===== src/rtl/multi_cycle_ctrl.sv =====
// Multi-cycle RISC control FSM: state register, next-state and output decode.
// Optional CTRL_JUMP_EN enables j/jal/jr; otherwise they decode as nops.
module multi_cycle_ctrl (
  input  logic       CLK,
  input  logic       Reset,
  input  logic [5:0] opcode,
  input  logic       zero,
  output logic       PCWre,
  output logic       IRWre,
  output logic       RegWre,
  output logic       mRD,
  output logic       mWR,
  output logic       ALUSrcA,
  output logic       ALUSrcB,
  output logic       WrRegDSrc,
  output logic       DBDataSrc,
  output logic       ExtSel,
  output logic [2:0] ALUOp,
  output logic [1:0] RegDst,
  output logic [1:0] PCSrc,
  output logic [2:0] state
);

  localparam logic [2:0] IF     = 3'b000;
  localparam logic [2:0] ID     = 3'b001;
  localparam logic [2:0] EXE_AL = 3'b110;
  localparam logic [2:0] WB_AL  = 3'b111;
  localparam logic [2:0] EXE_BR = 3'b101;
  localparam logic [2:0] EXE_LS = 3'b010;
  localparam logic [2:0] MEM    = 3'b011;
  localparam logic [2:0] WB_LD  = 3'b100;

  localparam logic [5:0] OP_ADD  = 6'b000000;
  localparam logic [5:0] OP_SUB  = 6'b000001;
  localparam logic [5:0] OP_ADDI = 6'b000010;
  localparam logic [5:0] OP_ORI  = 6'b010000;
  localparam logic [5:0] OP_AND  = 6'b010001;
  localparam logic [5:0] OP_SLT  = 6'b100110;
  localparam logic [5:0] OP_SW   = 6'b110000;
  localparam logic [5:0] OP_LW   = 6'b110001;
  localparam logic [5:0] OP_BEQ  = 6'b110100;
  localparam logic [5:0] OP_BNE  = 6'b110101;
  localparam logic [5:0] OP_J    = 6'b111000;
  localparam logic [5:0] OP_JR   = 6'b111001;
  localparam logic [5:0] OP_JAL  = 6'b111010;
  localparam logic [5:0] OP_HALT = 6'b111111;

  logic [2:0] stateQ, stateD;
  logic       haltQ;

  logic isAdd, isSub, isAddi, isOri, isAnd, isSlt;
  logic isSw, isLw, isBeq, isBne, isHalt;
  logic isJ, isJr, isJal;
  logic isR, isImm, isAl, isBr, isLs;
  logic brTaken;
  logic [2:0] aluFn;

  assign isAdd  = opcode == OP_ADD;
  assign isSub  = opcode == OP_SUB;
  assign isAddi = opcode == OP_ADDI;
  assign isOri  = opcode == OP_ORI;
  assign isAnd  = opcode == OP_AND;
  assign isSlt  = opcode == OP_SLT;
  assign isSw   = opcode == OP_SW;
  assign isLw   = opcode == OP_LW;
  assign isBeq  = opcode == OP_BEQ;
  assign isBne  = opcode == OP_BNE;
  assign isHalt = opcode == OP_HALT;

`ifdef CTRL_JUMP_EN
  assign isJ   = opcode == OP_J;
  assign isJr  = opcode == OP_JR;
  assign isJal = opcode == OP_JAL;
`else
  assign isJ   = 1'b0;
  assign isJr  = 1'b0;
  assign isJal = 1'b0;
`endif

  assign isR   = isAdd | isSub | isAnd | isSlt;
  assign isImm = isAddi | isOri;
  assign isAl  = isR | isImm;
  assign isBr  = isBeq | isBne;
  assign isLs  = isLw | isSw;

  assign brTaken = (isBeq & zero) | (isBne & ~zero);

  always_comb begin
    aluFn = 3'b000;
    unique case (1'b1)
      isSub:  aluFn = 3'b001;
      isOri:  aluFn = 3'b011;
      isAnd:  aluFn = 3'b100;
      isSlt:  aluFn = 3'b110;
      default: aluFn = 3'b000;
    endcase
  end

  always_ff @(posedge CLK or negedge Reset) begin
    if (!Reset) begin
      stateQ <= IF;
      haltQ  <= 1'b0;
    end else begin
      stateQ <= stateD;
      if (stateQ == ID && isHalt)
        haltQ <= 1'b1;
    end
  end

  always_comb begin
    stateD = IF;
    unique case (stateQ)
      IF:     stateD = haltQ ? IF : ID;
      ID: begin
        unique case (1'b1)
          isAl:    stateD = EXE_AL;
          isBr:    stateD = EXE_BR;
          isLs:    stateD = EXE_LS;
          default: stateD = IF;
        endcase
      end
      EXE_AL: stateD = WB_AL;
      WB_AL:  stateD = IF;
      EXE_BR: stateD = IF;
      EXE_LS: stateD = MEM;
      MEM:    stateD = isLw ? WB_LD : IF;
      WB_LD:  stateD = IF;
      default: stateD = IF;
    endcase
  end

  always_comb begin
    PCWre     = 1'b0;
    IRWre     = 1'b0;
    RegWre    = 1'b0;
    mRD       = 1'b0;
    mWR       = 1'b0;
    ALUSrcA   = 1'b0;
    ALUSrcB   = 1'b0;
    WrRegDSrc = 1'b0;
    DBDataSrc = 1'b0;
    ExtSel    = 1'b0;
    ALUOp     = 3'b000;
    RegDst    = 2'b00;
    PCSrc     = 2'b00;
    // Reset and halt both force a quiet bus with no pending writes
    if (Reset && !haltQ) begin
      ExtSel = (stateQ != IF) && !isOri;
      unique case (stateQ)
        IF: IRWre = 1'b1;
        ID: begin
          if (!(isAl | isBr | isLs | isHalt))
            PCWre = 1'b1;
          if (isJal) begin
            RegWre = 1'b1;
            RegDst = 2'b00;
          end
          if (isJ | isJal)
            PCSrc = 2'b11;
          else if (isJr)
            PCSrc = 2'b10;
        end
        EXE_AL: begin
          ALUOp   = aluFn;
          ALUSrcB = isImm;
        end
        WB_AL: begin
          ALUOp     = aluFn;
          ALUSrcB   = isImm;
          PCWre     = 1'b1;
          RegWre    = 1'b1;
          WrRegDSrc = 1'b1;
          RegDst    = isR ? 2'b10 : 2'b01;
        end
        EXE_BR: begin
          ALUOp = 3'b001;
          PCWre = 1'b1;
          PCSrc = brTaken ? 2'b01 : 2'b00;
        end
        EXE_LS: begin
          ALUSrcB = 1'b1;
        end
        MEM: begin
          ALUSrcB = 1'b1;
          mRD     = isLw;
          mWR     = isSw;
          PCWre   = isSw;
        end
        WB_LD: begin
          ALUSrcB   = 1'b1;
          PCWre     = 1'b1;
          RegWre    = 1'b1;
          WrRegDSrc = 1'b1;
          DBDataSrc = 1'b1;
          RegDst    = 2'b01;
        end
        default: ;
      endcase
    end
  end

  assign state = Reset ? stateQ : 3'b000;

endmodule

===== config.mk =====
export PLATFORM = ihp-sg13g2
export DESIGN_NAME = multi_cycle_ctrl
export DESIGN_NICKNAME = d
export VERILOG_FILES = /design/src/rtl/multi_cycle_ctrl.sv
export SDC_FILE = /design/constraint.sdc
export NUM_CORES = 1
export LEC_CHECK = 0
export ABC_AREA = 1
export BUFFER_PORTS_ARGS = -buffer_cell sg13g2_buf_2
export CELL_PAD_IN_SITES_DETAIL_PLACEMENT = 1
export CELL_PAD_IN_SITES_GLOBAL_PLACEMENT = 1
export CORE_AREA = 18 18 81 84
export CTS_CLUSTER_DIAMETER = 200
export DETAILED_ROUTE_END_ITERATION = 16
export DIE_AREA = 0 0 99 102
export PLACE_DENSITY_LB_ADDON = 0.1
export SYNTH_ARGS = -nofsm -noshare
export SYNTH_HDL_FRONTEND = slang
export SYNTH_SLANG_ARGS = --single-unit

===== constraint.sdc =====
create_clock -name CLK -period 1.6 [get_ports CLK]
set_clock_uncertainty 0.15 [all_clocks]
set_input_delay 0.16 -clock CLK [delete_from_list [all_inputs] [get_ports CLK]]
set_output_delay 0.16 -clock CLK [all_outputs]
set_load 0.01 [all_outputs]

==> metrics.txt, run 1 <==
Ports=29; Synthesis Warnings=1; Starting Density=24.4%; Hold Fails Final Rpt=0; max-fanout violation count=0; Slew Viols, Final=0; Reg-to-Reg End=stateQ[2]$_DFF_PN0_; Area Growth Syn to Fin=25.4%; gpl congestion=0.473; Arr. time, crit path=1.09 ns; Metal4 Use GR=0%; number of buffers created by CTS=3; Sw Ratio=19.3%; area of the multi-input gates=644 sq um; GR Metal2 Demand/Resource=9.31%; critical path launch point=stateQ[0]$_DFF_PN0_; P_int=0.182 mW; Antenna Cells=0; # fillers=336; slowest stage delay, CP=0.25 ns; die height=102 um; Via-to-Cell Ratio=5.12; nets=137; Netlist Area Pre-Place=980 sq um; switching power=0.0435 mW; Post-Syn Instances=99; clock buffer depth=2; Worst-path clk slew=0.03 ns; post-DP HPWL=2340 um; Clk pwr share=27.2%; grt total ovfl=0; Slowest-stage cell, CP=dfrbpq_1; TritonRoute pass-1 iters=4; CP Class=flop to output port; Required @ worst endpoint=1.29 ns; RSZ-0062 raised after global routing=false; Clock Latency Late Sink=0.14 ns; Rows=17; crit end category=output port; H-tree depth=1; PD cells=183 mW/mm^2; Pwr Total=0.225 mW; Wirelength per Cell=21.2 um; die area=0.0101 sq mm; GRT busiest layer=Metal2; Syn Area/Cell=9.90 sq um; Vias=645; Post CTS Setup Buffer Count=0; Post-CTS Resized=0; area leader, netlist=dfrbpq_1; Setup-failing EPs final=0; wirelength, routed=2670 um; Initial DRC Count=28; flops & latches, synth=4; Hold Buf Count CTS=0; first-pass GRT wire length=4230 um; reg-to-reg critical path startpoint=stateQ[0]$_DFF_PN0_; crit path to=PCWre; Die X-Extent=99 um; minimum clock period=1.40 ns; Reg area=196 sq um; Tapcell Cnt=0; Worst-Margin Slew=0.220 ns; sequential area share after synthesis=20.0%; Startpoint Class=flop; number of distinct library cells after synthesis=21; clock sinks=4; LEAKAGE=164 nW; Seq pwr share=58.4%; max-cap violations=0; vias in the first global route=698; Core Region=0.00401 sq mm; Port Buffers=26; fmax=716 MHz; Detail Route Antenna Nets=0; status=complete, no violations; DRC viols=0; initial antenna violation count=0; CTS tree=done; worst relative slew slack=91.2%; flop2flop setup slack=0.50 ns; layout cell share with drive strength beyond 1=30.2%; largest net degree at the start of global routing=9; Comb pwr share=14.4%; CP Cell Sequence=inv_1 > nor3_1 > nand2_1 > nor2b_1 > nand3_1 > a21oi_1 > buf_2; GRT Metal3 Usage=6.32%; Worst Path Max Fanout=7; R2R cell count=6; class of the worst hold path=input port to flop; post-route clock period utilization=87.3%; GRT Resource Usage Total=3.84%; Yosys top cell area share=20.0%; synth top area cells=dfrbpq_1 20%, nand2_1 12%, nor2_1 11%; Worst VDD drop=237 uV; Root Buffer Master=buf_2; Sum Neg Setup Slack=0 ns
-- placed cells by master, fill, tap and decap left out, types with 2 or more instances in the layout --
cell type  netlist  final
nor2b_1          4      4
nor2b_2          3      3
o21ai_1          6      6
nand2_1         16     16
tielo            1      2
buf_2            0     29
nand3b_1         4      4
nor2_2           2      2
nand3_1          5      5
inv_1           17     17
nor3_1           6      6
dfrbpq_1         4      4
a21oi_1          5      5
nor2_1          15     15
nand2_2          2      2
-- sequential cells by signal, indices dropped and copies added, names as in the netlist --
register and cells:
haltQ 1, stateQ 3
-- routing by layer --
metal	vias up	wire, um
Metal1	362	-
Metal2	281	1430
Metal3	2	1230
Metal4	0	4
Metal5	-	0
-- cell families after synthesis --
group / after synthesis / share of synthesized area, %
compound gates: 12 / 11.5
buf+inv: 22 / 13.5
flops: 4 / 20.0
other cells: 1 / 0.741
simple gates: 59 / 52.8
xor+xnor: 1 / 1.48
-- stage by stage --
step | utilization, % | cell area [sq um] | cells | hold slack [ns] | setup WS (ns)
final | 30.6 | 1230 | 126 | 0.0900 | 0.204
after CTS | 30.6 | 1230 | 126 | 0.0972 | 0.164
after global placement | 30.0 | 1200 | 123 | 0.153 | 0.329
after global routing | 30.6 | 1230 | 126 | 0.107 | 0.0309
after floorplan | - | 987 | 100 | 0.107 | 0.473
after detailed placement | 30.0 | 1200 | 123 | 0.146 | 0.310
-- power groups by stage --
stage | Clock, mW | Combinational [mW] | Sequential, mW
2_1_floorplan | 0 | 0.0181 | 0.133
3_3_place_gp | 0 | 0.0322 | 0.133
3_5_place_dp | 0 | 0.0328 | 0.133
4_1_cts | 0.0615 | 0.0329 | 0.132
5_1_grt | 0.0677 | 0.0365 | 0.131
6_report | 0.0612 | 0.0324 | 0.132
-- critical path: cells and delay by family, from the launching register on --
family,cells,cell delay [ns]
AOI/OAI and AO/OA,1,0.08
buffers and inverters,2,0.17
and+or+nand+nor,4,0.45
DFF,1,0.25
-- how the worst min path moves through the flow --
stage	start	endpoint	slack, ns	cells past startpoint
finish	opcode[3]	haltQ$_DFFE_PN0P_	0.09	3
global route	Reset	stateQ[0]$_DFF_PN0_	0.11	1
CTS	opcode[3]	haltQ$_DFFE_PN0P_	0.1	3
detailed placement	haltQ$_DFFE_PN0P_	stateQ[0]$_DFF_PN0_	0.15	1
global placement	haltQ$_DFFE_PN0P_	stateQ[0]$_DFF_PN0_	0.15	1
floorplan	Reset	haltQ$_DFFE_PN0P_	0.11	0
-- cells in the mapped netlist, drive strengths merged --
cell type  instances
nor2b              7
a21oi              5
nor2              17
xor2               1
tielo              1
nand3              5
and4               1
nor3               6
a21o               1
and2               1
buf                3
o21ai              6
inv               19
nand2             18
dfrbpq             4
nand3b             4
-- layout make-up --
| class | instances | area share (%) |
|---|---|---|
| repair buffers | 26 | 19.2 |
| clock buffers | 3 | 2.22 |
| flip-flops and latches | 4 | 16.0 |
| inverters | 19 | 9.01 |
| tie cells | 2 | 1.18 |
| multi-input cells | 72 | 52.4 |
Note: power is estimated with default switching activity, not from simulation.
==> inputs of run 2 (changes only) <==
PLACE_DENSITY = 0.65   (was unset)
PLACE_DENSITY_LB_ADDON = unset   (was 0.1)
==> run 2 against run 1 <==
Net effect: clock power about the same; sequential share of layout area is the same; setup slack worse by 0.0044 ns; largest power group unchanged; flip-flop and latch count is the same; critical endpoint is now RegDst[0]; power about the same; critical path depth is the same; utilization unchanged.
==> metrics.txt, run 2 (synthesis gave the netlist of run 1 again) <==
status=complete, no violations; max-cap violations=0 (unchanged); die area=0.0101 sq mm (unchanged); Final Core Density=30.6% (unchanged); CP Class=flop to output port; Starting Density=24.4% (unchanged); Hold Fails Final Rpt=0 (unchanged); DRC viols=0 (unchanged); Largest register FFs=3 (unchanged); grt total ovfl=0 (unchanged); PD cells=183 mW/mm^2 (about the same); crit end category=output port; Detail Route Antenna Nets=0 (unchanged); first-pass GRT wire length=4290 um (+1.4%); RSZ-0062 raised after global routing=false; R2R cell count=6 (unchanged); Crit path buffers/inverters=2 (unchanged); Initial DRC Count=26 (-7.1%); number of buffers created by CTS=3 (unchanged); post-route clock period utilization=87.5% (+0.28 points); Slew Viols, Final=0 (unchanged); layout cell share with drive strength beyond 1=30.2% (unchanged); CP Cell Sequence=nand2_1 > nor2_1 > inv_1 > nor2_1 > nand2_1 > o21ai_1 > buf_2; commonest non-fill, non-tap cell in the layout=buf_2; Via-to-Cell Ratio=5.18 (+1.2%); Area Growth Syn to Fin=25.4% (unchanged); Most flops, register=stateQ; class of the worst hold path=input port to async pin; Worst Path Max Fanout=7 (unchanged); Hold Buf Count CTS=0 (unchanged); vias in the first global route=716 (+2.6%); final hold slack=0.107 ns (+0.0173 ns); Rows=17 (unchanged); fmax=714 MHz (-0.32%); Vias=653 (+1.2%); Arr. time, crit path=1.09 ns (about the same); Worst-path clk slew=0.03 ns (about the same); CTS tree=done; Required @ worst endpoint=1.29 ns (about the same); Levels on crit path=7 (unchanged); worst relative slew slack=92.3% (+1.1 points); Port Buffers=26 (unchanged); Ports=29 (unchanged); Root Buffer Master=buf_2; Clock Latency Late Sink=0.14 ns (about the same); LEAKAGE=163 nW (-0.72%); initial antenna violation count=0 (unchanged); die height=102 um (unchanged); clock sinks=4 (unchanged); nets=137 (unchanged); Post CTS Setup Buffer Count=0 (unchanged); largest net degree at the start of global routing=9 (unchanged); Worst-Margin Slew=0.193 ns (-0.0270 ns); Slowest-stage cell, CP=dfrbpq_1; clock buffer depth=2 (unchanged); GRT Resource Usage Total=3.81% (-0.031 points); dpl cells=123 (unchanged); Core Region=0.00401 sq mm (unchanged); Non-Filler Instances=126 (unchanged); Post-CTS Resized=0 (unchanged); Top Registers=stateQ (3), haltQ (1); gpl congestion=0.529 (+12%); slowest stage delay, CP=0.26 ns (about the same); post-DP HPWL=2350 um (+0.40%); Sum Neg Setup Slack=0 ns (unchanged); Die X-Extent=99 um (unchanged); delay-heaviest family, CP=simple AND/OR/NAND/NOR gates; Setup-failing EPs final=0 (unchanged); Antenna Cells=0 (unchanged); Tapcell Cnt=0 (unchanged); most frequent cells in the layout=29 x buf_2, 17 x inv_1, 16 x nand2_1; minimum clock period=1.40 ns (+0.00444 ns); Worst VDD drop=527 uV (+120%); Startpoint Class=flop; max-fanout violation count=0 (unchanged); wirelength, routed=2710 um (+1.4%); TritonRoute pass-1 iters=3 (-1); H-tree depth=1 (unchanged); Wirelength per Cell=21.5 um (+1.4%)
run 2: cell counts in the layout (fill, tap and decap cells not counted):
No cell type changed its count.
run 2: routing by layer:
metal   share of wire [%]  routed length (um)  track usage (%)  vias to the layer above
Metal3                 49                1330             6.50                        0
Metal4                  0                   0                0                        0
Metal2                 51                1380             8.93                      293
Metal5                  0                   0                0                        -
Metal1                  -                   -                -                      360
run 2: stage by stage:
step           cell area [sq um]  setup slack (ns)  total power [mW]
2_1_floorplan                987             0.473             0.151
3_3_place_gp                1200             0.347             0.165
3_5_place_dp                1200             0.310             0.165
4_1_cts                     1230             0.173             0.226
5_1_grt                     1230            0.0540             0.236
6_report                    1230             0.199             0.225
run 2: path summary, 6_finish.rpt:
kind	from	endpoint	slack [ns]
setup / recovery	stateQ[2]$_DFF_PN0_	RegDst[0]	0.20
setup reg to reg	stateQ[0]$_DFF_PN0_	stateQ[2]$_DFF_PN0_	0.51
min in group CLK	opcode[3]	haltQ$_DFFE_PN0P_	0.11
hold / removal	Reset	stateQ[0]$_DFF_PN0_	0.11
hold reg to reg	haltQ$_DFFE_PN0P_	stateQ[0]$_DFF_PN0_	0.15
max in group asynchronous	Reset	stateQ[1]$_DFF_PN0_	1.17
run 2: worst register-to-register path: stages (launching register included):
cell and delay, ns:
dfrbpq_1 0.25, inv_1 0.08, nor3_1 0.17, inv_1 0.10, nor2_1 0.10, a21oi_1 0.05
nand3_1 0.06
run 2: final cells by class:
type	count	area, sq um
clock buffers	3	27.2
fillers	340	2780
inverters	19	111
multi-input cells	72	644
flip-flops and latches	4	196
tie cells	2	14.5
repair buffers	26	236
run 2: power breakdown:
part / switching, mW / internal, mW
clock: 0.0244 / 0.0365
sequential: 0 / 0.132
combinational: 0.0192 / 0.0134
==> inputs of run 3 (changes only) <==
CELL_PAD_IN_SITES_DETAIL_PLACEMENT = 0   (was 1)
==> run 3 against run 2 <==
Net effect: global-route usage shrank 0.35 points; hold slack worse by 0.00072 ns; sequential power about the same; sequential share of layout area stayed put; first-iteration DRC count rose by 31%; final cell count did not move; register-to-register slack better by 0.03 ns; non-clock buffer count is the same; setup slack better by 0.00068 ns; via count down 3.2%; power fell by 0.22%; critical path depth did not move; critical path type unchanged; critical endpoint unchanged.
==> metrics.txt, run 3 (synthesis gave the netlist of run 1 again) <==
Hold Fails Final Rpt=0 (unchanged); Core Region=0.00401 sq mm (unchanged); vias in the first global route=674 (-5.9%); Crit path buffers/inverters=2 (unchanged); layout cell share with drive strength beyond 1=30.2% (unchanged); Vias=632 (-3.2%); P_int=0.182 mW (about the same); slowest stage delay, CP=0.26 ns (about the same); Worst-Margin Slew=0.191 ns (-0.00197 ns); Initial DRC Count=34 (+31%); Clk pwr share=27.1% (about the same); Clock Latency Late Sink=0.13 ns (about the same); Required @ worst endpoint=1.29 ns (about the same); minimum clock period=1.40 ns (-0.000681 ns); Worst Path Max Fanout=7 (unchanged); Rows=17 (unchanged); delay-heaviest family, CP=simple AND/OR/NAND/NOR gates; Post-CTS Resized=0 (unchanged); GRT Resource Usage Total=3.45% (-0.35 points); die area=0.0101 sq mm (unchanged); CP Class=flop to output port; post-route clock period utilization=87.5% (about the same); Sw Ratio=19.2% (-0.18 points); Slew Viols, Final=0 (unchanged); Detail Route Antenna Nets=0 (unchanged); crit end category=output port; Pwr Total=0.225 mW (-0.22%); Post-Layout Inst Area=0.00123 sq mm (unchanged); fmax=714 MHz (about the same); TritonRoute pass-1 iters=4 (+1); Reg-to-Reg End=stateQ[2]$_DFF_PN0_; clock sinks=4 (unchanged); commonest non-fill, non-tap cell in the layout=buf_2; DRC viols=0 (unchanged); Startpoint Class=flop; Slowest-stage cell, CP=dfrbpq_1; nets=137 (unchanged); Top Registers=stateQ (3), haltQ (1); Starting Density=24.4% (unchanged); number of buffers created by CTS=3 (unchanged); clock buffer depth=2 (unchanged); Worst VDD drop=486 uV (-7.7%); switching power=0.0431 mW (-1.1%); max-fanout violation count=0 (unchanged); Setup-failing EPs final=0 (unchanged); worst relative slew slack=92.4% (about the same); post-place instance area=0.00120 sq mm (unchanged); Largest register FFs=3 (unchanged); H-tree depth=1 (unchanged); grt total ovfl=0 (unchanged); RSZ-0062 raised after global routing=false; most frequent cells in the layout=29 x buf_2, 17 x inv_1, 16 x nand2_1; Arr. time, crit path=1.09 ns (about the same); Antenna Cells=0 (unchanged); Via-to-Cell Ratio=5.02 (-3.2%); gpl congestion=0.529 (unchanged); final hold slack=0.107 ns (-0.000723 ns); Wirelength per Cell=19.5 um (-9.2%); # fillers=312 (-8.2%); Final Core Density=30.6% (unchanged); Die X-Extent=99 um (unchanged); reg-to-reg critical path startpoint=stateQ[0]$_DFF_PN0_; post-DP HPWL=2150 um (-8.6%); Worst-path clk slew=0.03 ns (about the same); largest net degree at the start of global routing=9 (unchanged); Hold Buf Count CTS=0 (unchanged); CTS tree=done; R2R cell count=6 (unchanged); max-cap violations=0 (unchanged); die height=102 um (unchanged); class of the worst hold path=input port to async pin; CP Cell Sequence=nand2_1 > nor2_1 > inv_1 > nor2_1 > nand2_1 > o21ai_1 > buf_2; Comb pwr share=14.4% (about the same); Tapcell Cnt=0 (unchanged); first-pass GRT wire length=3910 um (-8.9%); Root Buffer Master=buf_2; initial antenna violation count=0 (unchanged); status=complete, no violations; Ports=29 (unchanged); Most flops, register=stateQ; LEAKAGE=172 nW (+5.3%); wirelength, routed=2460 um (-9.2%); PD cells=183 mW/mm^2 (-0.22%); Sum Neg Setup Slack=0 ns (unchanged); Post CTS Setup Buffer Count=0 (unchanged); Area Growth Syn to Fin=25.4% (unchanged); Seq pwr share=58.5% (about the same); flop2flop setup slack=0.54 ns (+0.03 ns); Port Buffers=26 (unchanged)
==> run 3: cell counts in the layout (fill, tap and decap cells not counted) <==
Identical to the previous run, type by type.
==> run 3: per-stage QoR <==
step,worst slack [ns],cells
6_report,0.200,126
3_3_place_gp,0.347,123
2_1_floorplan,0.473,100
3_5_place_dp,0.320,123
5_1_grt,0.0758,126
4_1_cts,0.194,126
==> run 3: power by group through the flow <==
stage | clock network (mW) | registers (mW) | logic (mW)
after floorplan | 0 | 0.133 | 0.0181
after global placement | 0 | 0.133 | 0.0318
after detailed placement | 0 | 0.133 | 0.0321
after CTS | 0.0617 | 0.132 | 0.0322
after global routing | 0.0711 | 0.131 | 0.0358
final | 0.0609 | 0.132 | 0.0323
==> run 3: worst reg2reg max path, delay by kind of cell (launching register included) <==
| family | cells | stage delay, ns |
|---|---|---|
| flip-flops | 1 | 0.25 |
| buffers and inverters | 2 | 0.17 |
| AND/OR/NAND/NOR | 3 | 0.31 |
| AO/OA/AOI/OAI | 1 | 0.05 |
==> run 3: worst max-delay path by stage <==
| stage | from | end | cells past startpoint |
|---|---|---|---|
| 2_1_floorplan | stateQ[2]$_DFF_PN0_ | WrRegDSrc | 7 |
| 3_3_place_gp | Reset | RegDst[0] | 8 |
| 3_5_place_dp | Reset | RegDst[0] | 8 |
| 4_1_cts | stateQ[2]$_DFF_PN0_ | RegDst[0] | 7 |
| 5_1_grt | stateQ[2]$_DFF_PN0_ | RegDst[0] | 7 |
| 6_report | stateQ[2]$_DFF_PN0_ | RegDst[0] | 7 |
==> run 3: area by class of cell <==
class / instances / area (sq um) / area share (%)
Clock buffer: 3 / 27.2 / 2.22
Timing Repair Buffer: 26 / 236 / 19.2
Multi-Input combinational cell: 72 / 644 / 52.4
Inverter: 19 / 111 / 9.01
Tie cell: 2 / 14.5 / 1.18
Sequential cell: 4 / 196 / 16.0
==> run 3: per-layer routing <==
layer   global-route usage (%)  routed length [um]  up-vias
Metal2                    7.57                1170      269
Metal1                       -                   -      361
Metal3                    6.32                1280        2
Metal4                       0                   1        0
Metal5                       0                   0        -
